The PDK used here is ASAP7 with modified .lib files: the timing, capacitance and power values were changed, while the .lef, .gds and wire RC files are unchanged. All results below are for the modified .lib, and differ from what the original PDK gives.

**src/rtl/layer2_dense_engine_if.sv**
```systemverilog
// Result stream from the layer-2 dense engine into the layer-3 input buffer.
interface layer2_dense_engine_if;
  localparam int unsigned DATA_W = 16;
  localparam int unsigned IDX_W  = 7;

  logic              out_valid;
  logic              out_ready;
  logic [DATA_W-1:0] out_data;
  logic [IDX_W-1:0]  out_idx;

  modport master (output out_valid, output out_data, output out_idx, input out_ready);
  modport slave  (input out_valid, input out_data, input out_idx, output out_ready);
endinterface

```
**src/rtl/layer2_dense_engine.sv**
```systemverilog
// Layer-2 fully connected engine: one MAC per cycle, ReLU + Q8.8 saturation per neuron,
// results streamed out over a valid/ready handshake.
module layer2_dense_engine #(
  parameter  int unsigned IN_LEN = 64,
  parameter  int unsigned N_OUT  = 128,
  parameter  int unsigned ACC_W  = 40,
  localparam int unsigned IA_W   = $clog2(IN_LEN),
  localparam int unsigned WA_W   = $clog2(N_OUT * IN_LEN)
) (
  input  logic                  clk,
  input  logic                  rst_n,
  input  logic                  start,
  output logic                  busy,
  output logic                  done,
  output logic [IA_W-1:0]       in_addr,
  input  logic [15:0]           in_data,
  output logic [WA_W-1:0]       w_addr,
  input  logic [15:0]           w_data,
  output logic [6:0]            b_addr,
  input  logic [15:0]           b_data,
  layer2_dense_engine_if.master res
);

  localparam int unsigned NI_W = $clog2(N_OUT);

  typedef enum logic [2:0] {
    st_idle = 3'd0,
    st_bias = 3'd1,
    st_mac  = 3'd2,
    st_act  = 3'd3,
    st_out  = 3'd4,
    st_fin  = 3'd5
  } state_t;

  state_t             state_q, state_d;
  logic [NI_W-1:0]    neuron_q, neuron_d;
  logic [IA_W-1:0]    i_q, i_d;
  logic [ACC_W-1:0]   acc_q, acc_d;
  logic               busy_q, busy_d;
  logic               done_q, done_d;
  logic               valid_q, valid_d;
  logic [15:0]        data_q, data_d;
  logic [NI_W-1:0]    idx_q, idx_d;

  logic [31:0]        prod;
  logic               last_i, last_neuron, hs;

  // Q8.8 x Q8.8 -> Q16.16; both operands sign-extended so the low 32 bits are exact.
  assign prod        = $signed({{16{in_data[15]}}, in_data}) * $signed({{16{w_data[15]}}, w_data});
  assign last_i      = (i_q == IA_W'(IN_LEN - 1));
  assign last_neuron = (neuron_q == NI_W'(N_OUT - 1));
  assign hs          = valid_q & res.out_ready;

  // Addresses come only from registered counters, never from the handshake.
  assign in_addr = i_q;
  assign b_addr  = 7'(neuron_q);
  assign w_addr  = WA_W'(neuron_q) * WA_W'(IN_LEN) + WA_W'(i_q);

  assign busy          = busy_q;
  assign done          = done_q;
  assign res.out_valid = valid_q;
  assign res.out_data  = data_q;
  assign res.out_idx   = 7'(idx_q);

  // State register.
  always_ff @(posedge clk) begin
    if (!rst_n) state_q <= st_idle;
    else        state_q <= state_d;
  end

  // Next-state logic.
  always_comb begin
    state_d = state_q;
    unique case (state_q)
      st_idle: if (start) state_d = st_bias;
      st_bias: state_d = st_mac;
      st_mac:  if (last_i) state_d = st_act;
      st_act:  state_d = st_out;
      st_out:  if (hs) state_d = last_neuron ? st_fin : st_bias;
      st_fin:  state_d = st_idle;
      default: state_d = st_idle;
    endcase
  end

  // Datapath and output next values.
  always_comb begin
    neuron_d = neuron_q;
    i_d      = i_q;
    acc_d    = acc_q;
    busy_d   = busy_q;
    done_d   = 1'b0;
    valid_d  = valid_q;
    data_d   = data_q;
    idx_d    = idx_q;
    unique case (state_q)
      st_idle: begin
        if (start) begin
          neuron_d = '0;
          busy_d   = 1'b1;
        end
      end
      st_bias: begin
        acc_d = {{(ACC_W - 24){b_data[15]}}, b_data, 8'h00};
        i_d   = '0;
      end
      st_mac: begin
        acc_d = acc_q + {{(ACC_W - 32){prod[31]}}, prod};
        i_d   = last_i ? '0 : i_q + IA_W'(1);
      end
      st_act: begin
        // Non-negative acc: anything at or above bit 23 means r exceeds 0x7FFF.
        if (acc_q[ACC_W-1])       data_d = 16'h0000;
        else if (|acc_q[ACC_W-2:23]) data_d = 16'h7FFF;
        else                      data_d = acc_q[23:8];
        idx_d   = neuron_q;
        valid_d = 1'b1;
      end
      st_out: begin
        if (hs) begin
          valid_d = 1'b0;
          if (last_neuron) begin
            done_d = 1'b1;
            busy_d = 1'b0;
          end else begin
            neuron_d = neuron_q + NI_W'(1);
          end
        end
      end
      st_fin: begin
        busy_d = 1'b0;
      end
      default: begin
        valid_d = 1'b0;
      end
    endcase
  end

  // Datapath registers; reset drops any pending result.
  always_ff @(posedge clk) begin
    if (!rst_n) begin
      neuron_q <= '0;
      i_q      <= '0;
      acc_q    <= '0;
      busy_q   <= 1'b0;
      done_q   <= 1'b0;
      valid_q  <= 1'b0;
      data_q   <= '0;
      idx_q    <= '0;
    end else begin
      neuron_q <= neuron_d;
      i_q      <= i_d;
      acc_q    <= acc_d;
      busy_q   <= busy_d;
      done_q   <= done_d;
      valid_q  <= valid_d;
      data_q   <= data_d;
      idx_q    <= idx_d;
    end
  end

endmodule

```
**src/flat_wrapper.sv**
```systemverilog
// flat-port wrapper written by rule: the top's interface ports become plain ports
module layer2_dense_engine_flat 
#(
  parameter  int unsigned IN_LEN = 64,
  parameter  int unsigned N_OUT  = 128,
  parameter  int unsigned ACC_W  = 40,
  localparam int unsigned IA_W   = $clog2(IN_LEN),
  localparam int unsigned WA_W   = $clog2(N_OUT * IN_LEN)
)
  (clk, rst_n, start, busy, done, in_addr, in_data, w_addr, w_data, b_addr, b_data, res_out_valid, res_out_data, res_out_idx, res_out_ready);
  layer2_dense_engine_if res_i ();
  input  logic clk;
  input  logic rst_n;
  input  logic start;
  output logic busy;
  output logic done;
  output logic [IA_W-1:0] in_addr;
  input  logic [15:0] in_data;
  output logic [WA_W-1:0] w_addr;
  input  logic [15:0] w_data;
  output logic [6:0] b_addr;
  input  logic [15:0] b_data;
  output wire logic [$bits(res_i.out_valid)-1:0] res_out_valid;
  output wire logic [$bits(res_i.out_data)-1:0] res_out_data;
  output wire logic [$bits(res_i.out_idx)-1:0] res_out_idx;
  input wire logic [$bits(res_i.out_ready)-1:0] res_out_ready;
  assign res_out_valid = res_i.out_valid;
  assign res_out_data = res_i.out_data;
  assign res_out_idx = res_i.out_idx;
  assign res_i.out_ready = res_out_ready;
  layer2_dense_engine #(.IN_LEN(IN_LEN), .N_OUT(N_OUT), .ACC_W(ACC_W)) u_core (.clk(clk), .rst_n(rst_n), .start(start), .busy(busy), .done(done), .in_addr(in_addr), .in_data(in_data), .w_addr(w_addr), .w_data(w_data), .b_addr(b_addr), .b_data(b_data), .res(res_i));
endmodule
```
**config.mk**
```make
export PLATFORM = asap7
export DESIGN_NAME = layer2_dense_engine_flat
export DESIGN_NICKNAME = d
export VERILOG_FILES = /design/src/rtl/layer2_dense_engine_if.sv /design/src/rtl/layer2_dense_engine.sv /design/src/flat_wrapper.sv
export SDC_FILE = /design/constraint.sdc
export NUM_CORES = 1
export LEC_CHECK = 0
export BC_NLDM_LIB_FILES = /design/modified/asap7sc7p5t_AO_RVT_FF_nldm_211120.lib /design/modified/asap7sc7p5t_INVBUF_RVT_FF_nldm_220122.lib /design/modified/asap7sc7p5t_OA_RVT_FF_nldm_211120.lib /design/modified/asap7sc7p5t_SIMPLE_RVT_FF_nldm_211120.lib /design/modified/asap7sc7p5t_SEQ_RVT_FF_nldm_220123.lib
export BUFFER_PORTS_ARGS = -buffer_cell BUFx2_ASAP7_75t_R
export CORE_ASPECT_RATIO = 1.1
export CORE_MARGIN = 1
export CORE_UTILIZATION = 45
export CORNER = BC
export CTS_CLUSTER_DIAMETER = 20
export DETAILED_ROUTE_END_ITERATION = 7
export PLACE_DENSITY = 0.74
export SLEW_MARGIN = 20
export SYNTH_ARGS = -nofsm -noshare
export SYNTH_HDL_FRONTEND = slang
export SYNTH_SLANG_ARGS = --single-unit
```
**constraint.sdc**
```tcl
# times in ps, capacitances in fF
create_clock -name clk -period 1865 [get_ports clk]
set_input_delay 186.5 -clock clk [delete_from_list [all_inputs] [get_ports clk]]
set_output_delay 186.5 -clock clk [all_outputs]
set_load 0.5 [all_outputs]
```
**asap7_excerpts/config.mk**
```make
# Excerpt of asap7/config.mk
# The design's config.mk overrides what is set with ?=.
export DONT_USE_CELLS          = *x1p*_ASAP7* *xp*_ASAP7*
export DONT_USE_CELLS          += SDF* ICG*
export IO_PLACER_H             ?= M4
export IO_PLACER_V             ?= M5
export PLACE_DENSITY ?= 0.60
export MIN_ROUTING_LAYER       ?= M2
export MIN_CLK_ROUTING_LAYER   ?= M4
export MAX_ROUTING_LAYER       ?= M7
```
**asap7_excerpts/tech.lef**
```lef
# Excerpt of asap7/lef/asap7_tech_1x_201209.lef
LAYER M1
  TYPE ROUTING ;
  DIRECTION VERTICAL ;
  PITCH 0.036 ;
  WIDTH 0.018 ;
END M1
LAYER M2
  TYPE ROUTING ;
  DIRECTION HORIZONTAL ;
  WIDTH 0.018 ;
  PITCH 0.045 0.036 ;
END M2
LAYER M3
  TYPE ROUTING ;
  DIRECTION VERTICAL ;
  PITCH 0.036 ;
  WIDTH 0.018 ;
END M3
LAYER M4
  TYPE ROUTING ;
  DIRECTION HORIZONTAL ;
  PITCH 0.048 ;
  WIDTH 0.024 ;
END M4
LAYER M5
  TYPE ROUTING ;
  DIRECTION VERTICAL ;
  PITCH 0.048 ;
  WIDTH 0.024 ;
END M5
LAYER M6
  TYPE ROUTING ;
  DIRECTION HORIZONTAL ;
  PITCH 0.064 ;
  WIDTH 0.032 ;
END M6
LAYER M7
  TYPE ROUTING ;
  DIRECTION VERTICAL ;
  PITCH 0.064 ;
  WIDTH 0.032 ;
  TYPE ROUTING ;
  DIRECTION VERTICAL ;
END M7
# Excerpt of asap7/lef/asap7sc7p5t_28_R_1x_220121a.lef
SITE asap7sc7p5t
  CLASS CORE ;
  SIZE 0.054 BY 0.270 ;
END asap7sc7p5t
```
**asap7_excerpts/setRC.tcl**
```tcl
# Excerpt of asap7/setRC.tcl
# kohm/um and fF/um, for estimates until the routed wires are extracted.
set_layer_rc -layer M2 -resistance 4.62311E-02 -capacitance 1.84542E-01
set_layer_rc -layer M3 -resistance 3.63251E-02 -capacitance 1.53955E-01
set_layer_rc -layer M4 -resistance 2.03083E-02 -capacitance 1.89434E-01
set_layer_rc -layer M5 -resistance 1.93005E-02 -capacitance 1.71593E-01
set_layer_rc -layer M6 -resistance 1.18619E-02 -capacitance 1.76146E-01
set_layer_rc -layer M7 -resistance 1.25311E-02 -capacitance 1.47030E-01
set_wire_rc -signal -resistance 3.23151E-02 -capacitance 1.73323E-01
set_wire_rc -clock -resistance 5.13971E-02 -capacitance 1.44549E-01
```
**asap7_excerpts/modified/cells.lib**
```liberty
/* modified .lib (not the original values) */
/* An excerpt, not the whole library; the values are the modified ones that the flow read. It holds,
   for a selection of cell families, the type with the most instances after synthesis of the first
   run. Some cells of the worst setup path after layout of the first run are included. Some of that
   path's arcs have their delay table, with only the index points near the path's slews and loads.
   Of an arc's conditions, only those that set its delay on the path are kept. Further tables are
   examples, with their first few index points only. All files have the units and conditions of the
   first. Other cells, attributes and tables are omitted. */
/* /design/modified/asap7sc7p5t_AO_RVT_FF_nldm_211120.lib (modified) */
library (asap7sc7p5t_AO_RVT_FF_nldm_211120) {
  delay_model : table_lookup;
  capacitive_load_unit (1,ff);
  leakage_power_unit : "1pW";
  time_unit : "1ps";
  voltage_unit : "1V";
  nom_voltage : 0.77;
  lu_table_template (delay_template_7x7_x1) {
    variable_1 : input_net_transition;
    variable_2 : total_output_net_capacitance;
  }
  cell (AO21x1_ASAP7_75t_R) {
    area : 0.08748;
    leakage_power () {
      value : 54.9501;
    }
    pin (Y) {
      direction : output;
      function : "(A1 * A2) + (B)";
      timing () {
        related_pin : "A2";
        timing_sense : positive_unate;
        timing_type : combinational;
        cell_fall (delay_template_7x7_x1) {
          index_1 ("5, 10, 20");
          index_2 ("0.72, 1.44");
          values ( \
            "10.2756, 11.9252", \
            "11.32, 12.9634", \
            "13.2931, 14.9595" \
          );
        }
      }
    }
    pin (A1) {
      direction : input;
      capacitance : 0.688209;
      rise_capacitance : 0.688209;
      fall_capacitance : 0.678873;
    }
    pin (A2) {
      direction : input;
      capacitance : 0.703932;
      rise_capacitance : 0.703932;
      fall_capacitance : 0.703741;
    }
    pin (B) {
      direction : input;
      capacitance : 0.704254;
      rise_capacitance : 0.695768;
      fall_capacitance : 0.704254;
    }
  }
}
/* /design/modified/asap7sc7p5t_INVBUF_RVT_FF_nldm_220122.lib (modified) */
library (asap7sc7p5t_INVBUF_RVT_FF_nldm_211120) {
  lu_table_template (delay_template_7x7_x1) {
    variable_1 : input_net_transition;
    variable_2 : total_output_net_capacitance;
  }
  cell (BUFx2_ASAP7_75t_R) {
    area : 0.0729;
    leakage_power () {
      value : 36.531;
    }
    pin (Y) {
      direction : output;
      function : "A";
      timing () {
        related_pin : "A";
        timing_sense : positive_unate;
        timing_type : combinational;
        cell_rise (delay_template_7x7_x1) {
          index_1 ("5, 10");
          index_2 ("11.52, 23.04");
          values ( \
            "22.4157, 35.0773", \
            "23.6916, 36.3497" \
          );
        }
      }
    }
    pin (A) {
      direction : input;
      capacitance : 0.484715;
      rise_capacitance : 0.484715;
      fall_capacitance : 0.484433;
    }
  }
  cell (INVx1_ASAP7_75t_R) {
    area : 0.04374;
    leakage_power () {
      value : 18.9174;
    }
    pin (Y) {
      direction : output;
      function : "!A";
      timing () {
        related_pin : "A";
        timing_sense : negative_unate;
        timing_type : combinational;
        cell_fall (delay_template_7x7_x1) {
          index_1 ("80, 160");
          index_2 ("1.44, 2.88, 5.76");
          values ( \
            "15.864, 23.0602, 34.2018", \
            "19.7807, 29.4364, 44.01" \
          );
        }
      }
    }
    pin (A) {
      direction : input;
      capacitance : 0.635856;
      rise_capacitance : 0.635821;
      fall_capacitance : 0.635856;
    }
  }
}
/* /design/modified/asap7sc7p5t_OA_RVT_FF_nldm_211120.lib (modified) */
library (asap7sc7p5t_OA_RVT_FF_nldm_211120) {
  lu_table_template (delay_template_7x7_x1) {
    variable_1 : input_net_transition;
    variable_2 : total_output_net_capacitance;
  }
  cell (OA211x2_ASAP7_75t_R) {
    area : 0.11664;
    pin (Y) {
      direction : output;
      function : "(A1 * B * C) + (A2 * B * C)";
      timing () {
        related_pin : "A1";
        timing_sense : positive_unate;
        timing_type : combinational;
        cell_fall (delay_template_7x7_x1) {
          index_1 ("10, 20, 40");
          index_2 ("1.44, 2.88");
          values ( \
            "29.4613, 32.9864", \
            "32.177, 35.6808", \
            "37.3346, 40.9062" \
          );
        }
      }
    }
    pin (A1) {
      direction : input;
      capacitance : 0.514108;
      rise_capacitance : 0.509807;
      fall_capacitance : 0.514108;
    }
    pin (A2) {
      direction : input;
      capacitance : 0.541898;
      rise_capacitance : 0.541564;
      fall_capacitance : 0.541898;
    }
    pin (B) {
      direction : input;
      capacitance : 0.415166;
      rise_capacitance : 0.415166;
      fall_capacitance : 0.408776;
    }
    pin (C) {
      direction : input;
      capacitance : 0.424898;
      rise_capacitance : 0.424898;
      fall_capacitance : 0.417185;
    }
  }
  cell (OA21x2_ASAP7_75t_R) {
    area : 0.10206;
    leakage_power () {
      value : 50.909;
    }
    pin (Y) {
      direction : output;
      function : "(A1 * B) + (A2 * B)";
    }
    pin (A1) {
      direction : input;
      capacitance : 0.587439;
      rise_capacitance : 0.579614;
      fall_capacitance : 0.587439;
    }
    pin (A2) {
      direction : input;
      capacitance : 0.616065;
      rise_capacitance : 0.616065;
      fall_capacitance : 0.616;
    }
    pin (B) {
      direction : input;
      capacitance : 0.604505;
      rise_capacitance : 0.604505;
      fall_capacitance : 0.597789;
    }
  }
}
/* /design/modified/asap7sc7p5t_SIMPLE_RVT_FF_nldm_211120.lib (modified) */
library (asap7sc7p5t_SIMPLE_RVT_FF_nldm_250407) {
  lu_table_template (delay_template_7x7) {
    variable_1 : input_net_transition;
    variable_2 : total_output_net_capacitance;
  }
  power_lut_template (power_template_7x7) {
    variable_1 : input_transition_time;
    variable_2 : total_output_net_capacitance;
  }
  cell (AND2x2_ASAP7_75t_R) {
    area : 0.08748;
    cell_leakage_power : 37.4697;
    leakage_power () {
      value : 37.4697;
    }
    pin (Y) {
      direction : output;
      function : "(A * B)";
      timing () {
        related_pin : "B";
        timing_sense : positive_unate;
        timing_type : combinational;
        cell_rise (delay_template_7x7) {
          index_1 ("40, 80, 160");
          index_2 ("1.44, 2.88");
          values ( \
            "26.196, 29.2046", \
            "31.6087, 34.6724", \
            "38.0759, 41.3975" \
          );
        }
      }
      internal_power () {
        related_pin : "B";
        rise_power (power_template_7x7) {
          index_1 ("5, 10");
          index_2 ("1.44, 2.88, 5.76");
          values ( \
            "0.814238, 0.841429, 0.8676", \
            "0.801926, 0.825693, 0.854512" \
          );
        }
      }
    }
    pin (A) {
      direction : input;
      capacitance : 0.51463;
      rise_capacitance : 0.51463;
      fall_capacitance : 0.504355;
    }
    pin (B) {
      direction : input;
      capacitance : 0.52508;
      rise_capacitance : 0.524286;
      fall_capacitance : 0.52508;
    }
  }
  cell (FAx1_ASAP7_75t_R) {
    area : 0.20412;
    cell_leakage_power : 100.347;
    leakage_power () {
      value : 100.347;
    }
    pin (CON) {
      direction : output;
      function : "(!A * !B) + (!A * !CI) + (!B * !CI)";
      timing () {
        related_pin : "A";
        timing_sense : negative_unate;
        timing_type : combinational;
        when : "(B * !CI)";
        cell_rise (delay_template_7x7) {
          index_1 ("10, 20");
          index_2 ("2.88, 5.76");
          values ( \
            "32.0303, 49.8959", \
            "35.0256, 52.9346" \
          );
        }
      }
      internal_power () {
        related_pin : "CI";
        rise_power (power_template_7x7) {
          index_1 ("5, 10");
          index_2 ("0.72, 1.44");
          values ( \
            "0.862608, 0.868549", \
            "0.849913, 0.85923" \
          );
        }
      }
    }
    pin (SN) {
      direction : output;
      function : "(A * B * !CI) + (A * !B * CI) + (!A * B * CI) + (!A * !B * !CI)";
    }
    pin (A) {
      direction : input;
      capacitance : 2.00241;
      rise_capacitance : 2.00241;
      fall_capacitance : 2.00057;
    }
    pin (B) {
      direction : input;
      capacitance : 2.19714;
      rise_capacitance : 2.19394;
      fall_capacitance : 2.19714;
    }
    pin (CI) {
      direction : input;
      capacitance : 1.61826;
      rise_capacitance : 1.61606;
      fall_capacitance : 1.61826;
    }
  }
  cell (NAND2x1_ASAP7_75t_R) {
    area : 0.08748;
    cell_leakage_power : 40.8928;
    leakage_power () {
      value : 40.8928;
    }
    pin (Y) {
      direction : output;
      function : "(!A) + (!B)";
      timing () {
        related_pin : "A";
        timing_sense : negative_unate;
        timing_type : combinational;
        cell_rise (delay_template_7x7) {
          index_1 ("5, 10, 20");
          index_2 ("0.72, 1.44, 2.88");
          values ( \
            "5.19581, 6.53732, 9.14503", \
            "6.29397, 7.64349, 10.269", \
            "8.23718, 9.8429, 12.5719" \
          );
        }
      }
    }
    pin (A) {
      direction : input;
      capacitance : 1.21925;
      rise_capacitance : 1.21925;
      fall_capacitance : 1.1812;
    }
    pin (B) {
      direction : input;
      capacitance : 1.22102;
      rise_capacitance : 1.2192;
      fall_capacitance : 1.22102;
    }
  }
  cell (NOR2x1_ASAP7_75t_R) {
    area : 0.08748;
    cell_leakage_power : 32.111;
    leakage_power () {
      value : 32.111;
    }
    pin (Y) {
      direction : output;
      function : "(!A * !B)";
      timing () {
        related_pin : "A";
        timing_sense : negative_unate;
        timing_type : combinational;
        cell_rise (delay_template_7x7) {
          index_1 ("5, 10");
          index_2 ("0.72, 1.44, 2.88");
          values ( \
            "5.4229, 6.93272, 9.88574", \
            "6.39697, 7.95498, 10.9228" \
          );
        }
      }
    }
    pin (A) {
      direction : input;
      capacitance : 0.849763;
      rise_capacitance : 0.821145;
      fall_capacitance : 0.849763;
    }
    pin (B) {
      direction : input;
      capacitance : 0.861268;
      rise_capacitance : 0.861268;
      fall_capacitance : 0.859739;
    }
  }
  cell (OR2x2_ASAP7_75t_R) {
    area : 0.08748;
    cell_leakage_power : 65.1474;
    leakage_power () {
      value : 65.1474;
    }
    pin (Y) {
      direction : output;
      function : "(A) + (B)";
      timing () {
        related_pin : "A";
        timing_sense : positive_unate;
        timing_type : combinational;
        cell_rise (delay_template_7x7) {
          index_1 ("5, 10, 20");
          index_2 ("1.44, 2.88, 5.76");
          values ( \
            "15.5692, 18.1365, 22.6623", \
            "17.2704, 19.831, 24.3652", \
            "20.4766, 23.0372, 27.5593" \
          );
        }
      }
    }
    pin (A) {
      direction : input;
      capacitance : 0.643013;
      rise_capacitance : 0.628892;
      fall_capacitance : 0.643013;
    }
    pin (B) {
      direction : input;
      capacitance : 0.640687;
      rise_capacitance : 0.640687;
      fall_capacitance : 0.640048;
    }
  }
  cell (TIELOx1_ASAP7_75t_R) {
    area : 0.04374;
    cell_leakage_power : 1.04646;
    leakage_power () {
      value : 1.04646;
    }
    pin (L) {
      direction : output;
      function : "0";
    }
  }
  cell (XNOR2x2_ASAP7_75t_R) {
    area : 0.16038;
    cell_leakage_power : 75.6389;
    leakage_power () {
      value : 75.6389;
    }
    pin (Y) {
      direction : output;
      function : "(A * B) + (!A * !B)";
      timing () {
        related_pin : "A";
        timing_sense : non_unate;
        timing_type : combinational;
        cell_rise (delay_template_7x7) {
          index_1 ("40, 80, 160");
          index_2 ("1.44, 2.88, 5.76");
          values ( \
            "26.8231, 29.0927, 33.1683", \
            "31.0096, 33.2846, 37.3655", \
            "37.1066, 39.3993, 43.4907" \
          );
        }
      }
    }
    pin (A) {
      direction : input;
      capacitance : 0.984838;
      rise_capacitance : 0.979005;
      fall_capacitance : 0.984838;
    }
    pin (B) {
      direction : input;
      capacitance : 0.923049;
      rise_capacitance : 0.923049;
      fall_capacitance : 0.835577;
    }
  }
}
/* /design/modified/asap7sc7p5t_SEQ_RVT_FF_nldm_220123.lib (modified) */
library (asap7sc7p5t_SEQ_RVT_FF_nldm_220123) {
  lu_table_template (delay_template_7x7) {
    variable_1 : input_net_transition;
    variable_2 : total_output_net_capacitance;
  }
  power_lut_template (passive_power_template_7x1) {
    variable_1 : input_transition_time;
  }
  cell (DFFHQNx1_ASAP7_75t_R) {
    area : 0.2916;
    leakage_power () {
      value : 111.517;
    }
    pin (QN) {
      direction : output;
      function : "IQN";
      timing () {
        related_pin : "CLK";
        timing_sense : non_unate;
        timing_type : rising_edge;
        cell_rise (delay_template_7x7) {
          index_1 ("5, 10");
          index_2 ("0.72, 1.44, 2.88");
          values ( \
            "34.43, 37.8279, 43.3836", \
            "36.0344, 39.3917, 44.9536" \
          );
        }
      }
    }
    pin (CLK) {
      direction : input;
      capacitance : 0.464589;
      rise_capacitance : 0.46053;
      fall_capacitance : 0.464589;
      internal_power () {
        when : "(!D * !QN)";
        fall_power (passive_power_template_7x1) {
          index_1 ("5, 10");
          values ( \
            "0.70074, 0.695084" \
          );
        }
      }
    }
    pin (D) {
      direction : input;
      capacitance : 0.553001;
      rise_capacitance : 0.553001;
      fall_capacitance : 0.551138;
    }
    ff (IQN,IQNN) {
      clocked_on : "CLK";
      next_state : "!D";
    }
  }
}
```
(results with the modified .lib)
Use of the excerpt's cells after synthesis of the first run
{"cell": "INVx1", "n": 482, "area_um2": 21.083}
{"cell": "AND2x2", "n": 281, "area_um2": 24.582}
{"cell": "FAx1", "n": 237, "area_um2": 48.376}
{"cell": "BUFx2", "n": 125, "area_um2": 9.112}
{"cell": "NAND2x1", "n": 121, "area_um2": 10.585}
{"cell": "XNOR2x2", "n": 119, "area_um2": 19.085}
{"cell": "OA21x2", "n": 87, "area_um2": 8.879}
{"cell": "DFFHQNx1", "n": 81, "area_um2": 23.620}
{"cell": "OA211x2", "n": 72, "area_um2": 8.398}
{"cell": "NOR2x1", "n": 69, "area_um2": 6.036}
{"cell": "AO21x1", "n": 67, "area_um2": 5.861}
{"cell": "OR2x2", "n": 50, "area_um2": 4.374}
{"cell": "TIELOx1", "n": 1, "area_um2": 0.044}
{"cell": "types not in the excerpt (39)", "n": 423, "area_um2": 54.923}
{"cell": "total", "n": 2215, "area_um2": 244.959}

Worst setup path after layout of the first run, arc by arc
With extracted wires. A load is pins plus wire; the timer also models wire resistance, so a delay can differ from the table's value at that load.
{"block": "layout_path_start", "path_type": "input to register", "input_arrival_ps": 186.5}
{"cell": "BUFx2", "arc": "A -> Y", "edges": "rise -> rise", "wire_delay_in_ps": 0.0, "input_slew_ps": 0.1, "load_fF": 15.04, "arc_delay_ps": 22.5}
{"cell": "AND2x2", "arc": "B -> Y", "edges": "rise -> rise", "wire_delay_in_ps": 5.6, "input_slew_ps": 45.7, "load_fF": 2.13, "arc_delay_ps": 28.4}
{"cell": "FAx1", "arc": "A -> SN", "edges": "rise -> fall", "wire_delay_in_ps": 0.1, "input_slew_ps": 13.4, "load_fF": 5.53, "arc_delay_ps": 103.9}
{"cell": "XNOR2x2", "arc": "A -> Y", "edges": "fall -> rise", "wire_delay_in_ps": 0.9, "input_slew_ps": 134.2, "load_fF": 2.09, "arc_delay_ps": 36.1}
{"cell": "AND3x1", "arc": "C -> Y", "edges": "rise -> rise", "wire_delay_in_ps": 0.1, "input_slew_ps": 12.9, "load_fF": 3.19, "arc_delay_ps": 30.7}
{"cell": "FAx1", "arc": "B -> SN", "edges": "rise -> rise", "wire_delay_in_ps": 0.2, "input_slew_ps": 28.0, "load_fF": 3.13, "arc_delay_ps": 71.9}
{"cell": "INVx1", "arc": "A -> Y", "edges": "rise -> fall", "wire_delay_in_ps": 0.3, "input_slew_ps": 81.2, "load_fF": 3.84, "arc_delay_ps": 26.8}
{"cell": "AND2x2", "arc": "A -> Y", "edges": "fall -> fall", "wire_delay_in_ps": 0.2, "input_slew_ps": 36.1, "load_fF": 2.03, "arc_delay_ps": 29.5}
{"cell": "FAx1", "arc": "A -> CON", "edges": "fall -> rise", "wire_delay_in_ps": 0.1, "input_slew_ps": 11.3, "load_fF": 5.10, "arc_delay_ps": 45.9}
{"cell": "FAx1", "arc": "CON -> SN", "edges": "rise -> fall", "wire_delay_in_ps": 0.0, "input_slew_ps": 88.3, "load_fF": 2.32, "arc_delay_ps": 34.2}
{"cell": "INVx1", "arc": "A -> Y", "edges": "fall -> rise", "wire_delay_in_ps": 0.2, "input_slew_ps": 59.5, "load_fF": 2.04, "arc_delay_ps": 20.1}
{"cell": "FAx1", "arc": "A -> SN", "edges": "rise -> fall", "wire_delay_in_ps": 0.0, "input_slew_ps": 25.0, "load_fF": 3.49, "arc_delay_ps": 79.0}
{"cell": "(+2 left out)"}
{"cell": "AND2x2", "arc": "A -> Y", "edges": "fall -> fall", "wire_delay_in_ps": 0.3, "input_slew_ps": 19.0, "load_fF": 0.80, "arc_delay_ps": 21.8}
{"cell": "AO21x1", "arc": "A2 -> Y", "edges": "fall -> fall", "wire_delay_in_ps": 0.1, "input_slew_ps": 6.9, "load_fF": 0.70, "arc_delay_ps": 10.6}
{"cell": "OA21x2", "arc": "A2 -> Y", "edges": "fall -> fall", "wire_delay_in_ps": 0.1, "input_slew_ps": 5.8, "load_fF": 1.75, "arc_delay_ps": 22.2}
{"cell": "OA211x2", "arc": "A2 -> Y", "edges": "fall -> fall", "wire_delay_in_ps": 0.1, "input_slew_ps": 11.2, "load_fF": 0.65, "arc_delay_ps": 28.2}
{"cell": "OA21x2", "arc": "A2 -> Y", "edges": "fall -> fall", "wire_delay_in_ps": 0.0, "input_slew_ps": 11.5, "load_fF": 2.07, "arc_delay_ps": 24.9}
{"cell": "OA211x2", "arc": "A1 -> Y", "edges": "fall -> fall", "wire_delay_in_ps": 0.1, "input_slew_ps": 12.4, "load_fF": 1.86, "arc_delay_ps": 31.0}
{"cell": "OA211x2", "arc": "A2 -> Y", "edges": "fall -> fall", "wire_delay_in_ps": 0.3, "input_slew_ps": 15.5, "load_fF": 2.54, "arc_delay_ps": 34.4}
{"cell": "OA31x2", "arc": "A2 -> Y", "edges": "fall -> fall", "wire_delay_in_ps": 0.3, "input_slew_ps": 17.8, "load_fF": 2.16, "arc_delay_ps": 26.3}
{"cell": "OAI21x1", "arc": "A2 -> Y", "edges": "fall -> rise", "wire_delay_in_ps": 0.2, "input_slew_ps": 14.8, "load_fF": 3.79, "arc_delay_ps": 22.4}
{"cell": "XNOR2x2", "arc": "B -> Y", "edges": "rise -> fall", "wire_delay_in_ps": 0.2, "input_slew_ps": 35.7, "load_fF": 0.76, "arc_delay_ps": 28.5}
{"cell": "AO21x1", "arc": "A2 -> Y", "edges": "fall -> fall", "wire_delay_in_ps": 0.1, "input_slew_ps": 7.1, "load_fF": 0.57, "arc_delay_ps": 10.4}
{"cell": "OA211x2", "arc": "B -> Y", "edges": "fall -> fall", "wire_delay_in_ps": 0.1, "input_slew_ps": 6.1, "load_fF": 0.69, "arc_delay_ps": 30.8}
{"block": "layout_capture", "arrival_time_ps": 1086.4, "t_required_ps": 1895.6, "setup_slack_ps": 809.2}

(results with the modified .lib)
==> results of run 1 <==
sequential cells by signal, summed over array words and instances (netlist names):
register / cells
u_core.b_addr: 7
u_core.res.out_valid: 1
u_core.in_addr: 6
u_core.res.out_idx: 7
u_core.done: 1
u_core.busy: 1
u_core.acc_q: 40
u_core.res.out_data: 15
u_core.state_q: 3
stage by stage:
stage,utilization,std cells,cell area (µm²)
floorplan,-,2215,245
global placement,0.461,2371,248
detailed placement,0.461,2371,248
CTS,0.465,2387,251
global route,0.465,2387,251
finish,0.465,2387,251
layout by cell type (no fill, tap or decap), types with 4 or more instances in the layout:
cell type | Yosys | layout
AND3x1 | 61 | 61
MAJx2 | 53 | 53
NAND3x1 | 8 | 8
INVx1 | 482 | 482
XOR2x2 | 75 | 75
NOR2x1 | 69 | 69
AO31x2 | 6 | 6
XNOR2x2 | 119 | 119
OA211x2 | 72 | 72
OR4x1 | 17 | 17
OAI22x1 | 6 | 6
OA31x2 | 9 | 9
AOI22x1 | 4 | 4
AO211x2 | 5 | 5
AND2x2 | 281 | 281
AO221x1 | 5 | 5
OR5x1 | 4 | 4
OR3x1 | 46 | 46
AOI21x1 | 16 | 16
XNOR2x1 | 7 | 7
DFFHQNx1 | 81 | 81
NAND2x1 | 121 | 121
OR2x2 | 50 | 50
AO22x1 | 8 | 8
AOI211x1 | 12 | 12
AO32x1 | 5 | 5
OA21x2 | 87 | 87
OAI21x1 | 20 | 20
AO21x1 | 67 | 67
FAx1 | 237 | 237
BUFx8 | 0 | 9
BUFx2 | 125 | 103
OA22x2 | 5 | 5
AND4x1 | 23 | 23
area by class of cell:
type                       count  area (µm²)
clock buffer                  10        1.65
clock inverter                 6       0.714
timing repair buffer         105        7.70
sequential                    81        23.6
tap                          180        5.25
tie                            1      0.0437
inverter                     482        21.1
fill                        2641         289
multi-input combinational   1522         191
Yosys cell counts, drive strengths merged, types with 2 or more instances:
library cell / instances / share of area
AO32: 5 / 0.0024
AND2: 282 / 0.10
NAND2: 122 / 0.044
AO211: 5 / 0.0048
OA21: 87 / 0.036
NAND3: 8 / 0.0052
OR5: 4 / 0.0019
AO21: 68 / 0.024
OA22: 5 / 0.0030
OR3: 49 / 0.018
OAI22: 6 / 0.0036
XOR2: 75 / 0.049
AO221: 7 / 0.0043
AO33: 2 / 0.0012
MAJ: 53 / 0.028
XNOR2: 126 / 0.083
OA211: 72 / 0.034
OA31: 9 / 0.0080
AOI22: 4 / 0.0024
AO22: 8 / 0.0043
INV: 482 / 0.086
AOI221: 3 / 0.0025
AOI21: 16 / 0.0076
OR2: 51 / 0.018
FA: 237 / 0.20
NOR3: 2 / 0.0013
OR4: 17 / 0.0071
AND4: 24 / 0.010
AOI211: 12 / 0.0086
AND3: 62 / 0.023
OAI21: 20 / 0.0095
NOR2: 69 / 0.025
AO31: 6 / 0.0057
AND5: 4 / 0.0026
DFFHQN: 81 / 0.096
BUF: 129 / 0.039
per-layer routing:
metal  vias to the layer above  GRT usage  share of wire
M5                           0     0.0182          0.023
M2                        9814      0.222           0.37
M7                           -          0              0
M4                          69     0.0169           0.10
M6                           0          0              0
M1                        6317          -              -
M3                        1040      0.195           0.50
path summary, 6_finish.rpt:
| kind | from | to | slack [ps] | depth (start not counted) |
|---|---|---|---|---|
| worst max-delay path | w_data[2] | u_core.acc_q[29]$_SDFFE_PN0P_ | 809 | 25 |
| worst min register to register | u_core.b_addr[6]$_SDFFE_PN0P_ | u_core.b_addr[6]$_SDFFE_PN0P_ | 38 | 1 |
| worst min-delay path | u_core.b_addr[6]$_SDFFE_PN0P_ | u_core.b_addr[6]$_SDFFE_PN0P_ | 38 | 1 |
| worst max register to register | u_core.acc_q[0]$_SDFFE_PN0P_ | u_core.acc_q[29]$_SDFFE_PN0P_ | 1218 | 23 |
worst max-delay path, stage by stage:
cell and delay (ps):
BUFx2 23, AND2x2 28, FAx1 104, XNOR2x2 36, AND3x1 31, FAx1 72, INVx1 27, AND2x2 29
FAx1 80, INVx1 20, FAx1 79, MAJx2 40, MAJx2 30, AND2x2 22, AO21x1 11, OA21x2 22
OA211x2 28, OA21x2 25, OA211x2 31, OA211x2 34, OA31x2 26, OAI21x1 22, XNOR2x2 29, AO21x1 10
OA211x2 31
logic make-up (layout without fill, tap and decap cells):
kind of cell	count (synthesis)	count (layout)	synth area share
buffers and inverters	611	603	0.125
AND/OR/NAND/NOR	694	694	0.256
other	1	1	0.000179
adder cells (fa/ha/maj)	290	290	0.226
AO/OA/AOI/OAI	337	337	0.164
XOR/XNOR	201	201	0.132
flip-flops	81	81	0.0964
==> impl_metrics.py, run 1 <==
metrics = {
    "run_status": {
        "status": "finished clean",
    },
    "logic_synthesis": {
        "netlist_area_um2": 245,
        "syn-num-nets": 2504,
        "async_reset_ff_frac": 0,
        "syn-instance-count": 2215,
        "ys_ff_latch": 81,
        "yosysSeqAreaShare": 0.0964,
        "synth_ff_type": "DFFHQNx1",
        "yosys_warnings": 1,
        "synth.avg_cell_area_um2": 0.111,
        "yosysUniqueCellTypes": 52,
    },
    "sta": {
        "hold_viol_final": 0,
        "hold_slack_ps": 37.7,
        "fin_tns_setup_ps": 0,
        "tightest_slew_ps": 179,
        "rsz0062_at_grt": "false",
        "clock.fmax_ghz": 0.947,
        "setup_violations": 0,
        "finalCritPeriodShare": 0.566,
        "worst_slack_ps": 809,
        "layout_min_cycle_time_ps": 1056,
        "finalMaxSlewViolations": 0,
        "slew_headroom": 0.439,
        "clock_skew_ps": 2.76,
    },
    "final_layout": {
        "num-nets-final": 2491,
        "layout-area-overhead-vs-synth_pct": 2.35,
        "antennaDiodeCount": 0,
        "drive_gt1_frac": 0.407,
    },
    "floorplan": {
        "initial_core_util": 0.454,
        "die_w_um": 24.2,
        "core_area_um2": 539,
        "io_pins": 104,
        "die-area_um2": 642,
        "die_h_um": 26.5,
        "fp-row-count": 90,
    },
    "clock_tree": {
        "worstSkewPairLatency_ps": 35,
        "cts_buffers": 9,
        "cts_sinks": 81,
        "postCtsSetupBuffers": 0,
        "cts_buffer_depth": 2,
        "ctsResizeCount": 0,
        "cts-root-buf": "BUFx8",
        "cts_tree": "built",
        "htree_levels": 3,
        "cts_hold_buf": 0,
        "clk_pin_slew_ps": 10,
    },
    "grt": {
        "gr-total-overflow": 0,
        "grt_first_pass_wirelength_um": 7980,
        "grt_start_max_net_pins": 68,
        "grt_pass1_vias": 16477,
        "grt_usage": 0.0933,
    },
    "drt": {
        "drt-total-wl_um": 4870,
        "dr.pass1.iters": 7,
        "viasPerCell": 7.22,
        "wire_per_inst_um": 2.04,
        "m4WireLength_um": 489,
        "m2_length_um": 1820,
        "vias": 17240,
        "drc": 0,
        "antenna_left": 0,
        "dr_wl_m3_um": 2460,
        "drtIter0Drc": 436,
    },
    "flow_run": {
        "maxCapViolCount": 0,
    },
    "placed_design": {
        "pre_cts_ws_ps": 771,
        "place_hpwl_um": 4000,
        "port_buffers": 102,
        "gp_congestion": 0.605,
    },
    "worst_hold_path": {
        "min_path_type": "reg -> reg",
    },
    "setup_path": {
        "cp-end-kind": "flip-flop",
        "crit_required_ps": 1896,
        "startpoint_type": "primary input",
        "critPathMaxFanout": 20,
        "worst-setup-path-type": "in -> reg",
        "critPathArrivalTime_ps": 1086,
    },
}
Power of run 1 is left out: the tool's default activity adds up to more than one toggle a clock period on the data nets, which glitch-free logic cannot reach.
==> run 2: changes to the inputs <==
==> constraint.sdc (replaced) <==
# times in ps, capacitances in fF
create_clock -name clk -period 980 [get_ports clk]
set_input_delay 98 -clock clk [delete_from_list [all_inputs] [get_ports clk]]
set_output_delay 98 -clock clk [all_outputs]
set_load 0.5 [all_outputs]
(results with the modified .lib)
==> run 2 against run 1 <==
Net effect:
- sequential cell count is the same
- setup slack lost 760 ps
- die area is the same
- core utilization grew 0.23 points
- cell count grew 0.67%
- wire length grew 1.5%
- hold slack gained 0.22 ps
- critical path type unchanged
==> impl_metrics.py, run 2 (same netlist as run 1, synthesis figures left out) <==
metrics = {
    "setup_path": {
        "cp_slowest_cell": "FAx1",
        "rr_worst_depth": 23,
        "regToRegStartpoint": "u_core.acc_q[0]$_SDFFE_PN0P_",
        "critPathMaxFanout": 22,
        "critPathArrivalTime_ps": 949,
        "cp_common_cell": "FAx1",
        "critPathBufInv": 5,
        "cp_top_family": "adder cells",
        "r2r_slack_ps": 332,
        "startpoint_type": "primary input",
        "worst-setup-path-type": "in -> reg",
        "crit_start": "w_data[1]",
        "cp_num_cells": 26,
        "crit_required_ps": 1000,
        "cp-end-kind": "flip-flop",
        "cp_slowest_stage_delay_ps": 86,
    },
    "final_layout": {
        "layout-area-overhead-vs-synth_pct": 2.85,
        "regMostFlops": "u_core.acc_q",
        "utilization": 0.467,
        "fin_area_um2": 252,
        "num-nets-final": 2508,
        "layoutNonFillerInstCount": 2403,
        "antennaDiodeCount": 0,
        "drive_gt1_frac": 0.412,
        "layout_common_cells": "INVx1 (482), AND2x2 (281), FAx1 (237), NAND2x1 (121), XNOR2x2 (119)",
        "final_common_cell": "INVx1",
        "largest_reg_flops": 40,
    },
    "floorplan": {
        "die-area_um2": 642,
        "fp-row-count": 90,
        "die_w_um": 24.2,
        "io_pins": 104,
        "core_area_um2": 539,
        "die_h_um": 26.5,
        "initial_core_util": 0.454,
    },
    "drt": {
        "vias": 17243,
        "drtIter0Drc": 412,
        "viasPerCell": 7.18,
        "antenna_left": 0,
        "drt-total-wl_um": 4950,
        "drc": 0,
        "dr.pass1.iters": 6,
        "wire_per_inst_um": 2.06,
    },
    "sta": {
        "layout_min_cycle_time_ps": 929,
        "clock.fmax_ghz": 1.08,
        "hold_viol_final": 0,
        "setup_violations": 0,
        "fin_tns_setup_ps": 0,
        "rsz0062_at_grt": "false",
        "finalCritPeriodShare": 0.948,
        "clock_skew_ps": 2.86,
        "tightest_slew_ps": 145,
        "slew_headroom": 0.548,
        "finalMaxSlewViolations": 0,
    },
    "grt": {
        "grt_usage": 0.0954,
        "grt_first_pass_wirelength_um": 8160,
        "grt_start_max_net_pins": 68,
        "gr-total-overflow": 0,
        "grt_pass1_vias": 16553,
    },
    "worst_hold_path": {
        "hold_depth": 1,
        "hold_path_startpoint": "u_core.b_addr[6]$_SDFFE_PN0P_",
        "min_path_type": "reg -> reg",
    },
    "clock_tree": {
        "cts_sinks": 81,
        "ctsResizeCount": 0,
        "cts_tree": "built",
        "cts-root-buf": "BUFx8",
        "postCtsSetupBuffers": 0,
        "clk_pin_slew_ps": 10,
        "cts_hold_buf": 0,
        "htree_levels": 3,
        "cts_buffers": 9,
        "cts_buffer_depth": 2,
        "worstSkewPairLatency_ps": 35,
    },
    "placed_design": {
        "port_buffers": 102,
        "placed_cell_area_um2": 250,
        "place_hpwl_um": 4120,
        "dp_cells": 2388,
        "gp_congestion": 0.581,
    },
    "flow_run": {
        "maxCapViolCount": 0,
    },
    "run_status": {
        "status": "finished clean",
    },
}
run 2: cell types whose count changed in the layout (fill, tap and decap cells not counted), sizes merged:
cell,previous run,this run
BUF,115,132
CKINVDC,1,0
run 2: path summary, 6_finish.rpt:
kind                                   endpoint
hold / removal    u_core.b_addr[6]$_SDFFE_PN0P_
setup reg to reg  u_core.acc_q[29]$_SDFFE_PN0P_
setup / recovery  u_core.acc_q[34]$_SDFFE_PN0P_
hold reg to reg   u_core.b_addr[6]$_SDFFE_PN0P_
run 2: area by class of cell:
type | count | area (µm²)
clock buffers | 10 | 1.65
clock inverters | 5 | 0.394
fillers | 2634 | 287
inverters | 482 | 21.1
multi-input cells | 1522 | 191
flip-flops and latches | 81 | 23.6
well taps | 180 | 5.25
tie cells | 1 | 0.0437
repair buffers | 122 | 9.24
run 2: per-layer routing:
| layer | global-route usage | vias up | wire, µm |
|---|---|---|---|
| M6 | 0 | 0 | 0 |
| M7 | 0 | - | 0 |
| M1 | - | 6352 | - |
| M2 | 0.227 | 9845 | 1820 |
| M3 | 0.205 | 997 | 2570 |
| M4 | 0.0178 | 47 | 502 |
| M5 | 0.00961 | 2 | 50 |
run 2: through the flow:
stage	worst slack, ps	hold slack, ps
2_1_floorplan	48.2	35.7
4_1_cts	57.6	38.0
3_5_place_dp	14.6	37.6
3_3_place_gp	24.1	36.4
5_1_grt	20.3	40.8
6_report	51.1	37.9
run 2: worst register-to-register path: stages (launching register included):
cell and delay (ps):
DFFHQNx1 45, OR3x1 30, FAx1 20, INVx1 12, FAx1 35, FAx1 41
MAJx2 39, MAJx2 24, INVx1 9, FAx1 28, MAJx2 37, MAJx2 30
AND2x2 22, AO21x1 11, OA21x2 22, OA211x2 28, OA21x2 25, OA211x2 31
OA211x2 35, OA31x2 28, OAI21x1 24, XNOR2x2 29, AO21x1 10, OA211x2 31
Power of run 2 is left out for the same reason.
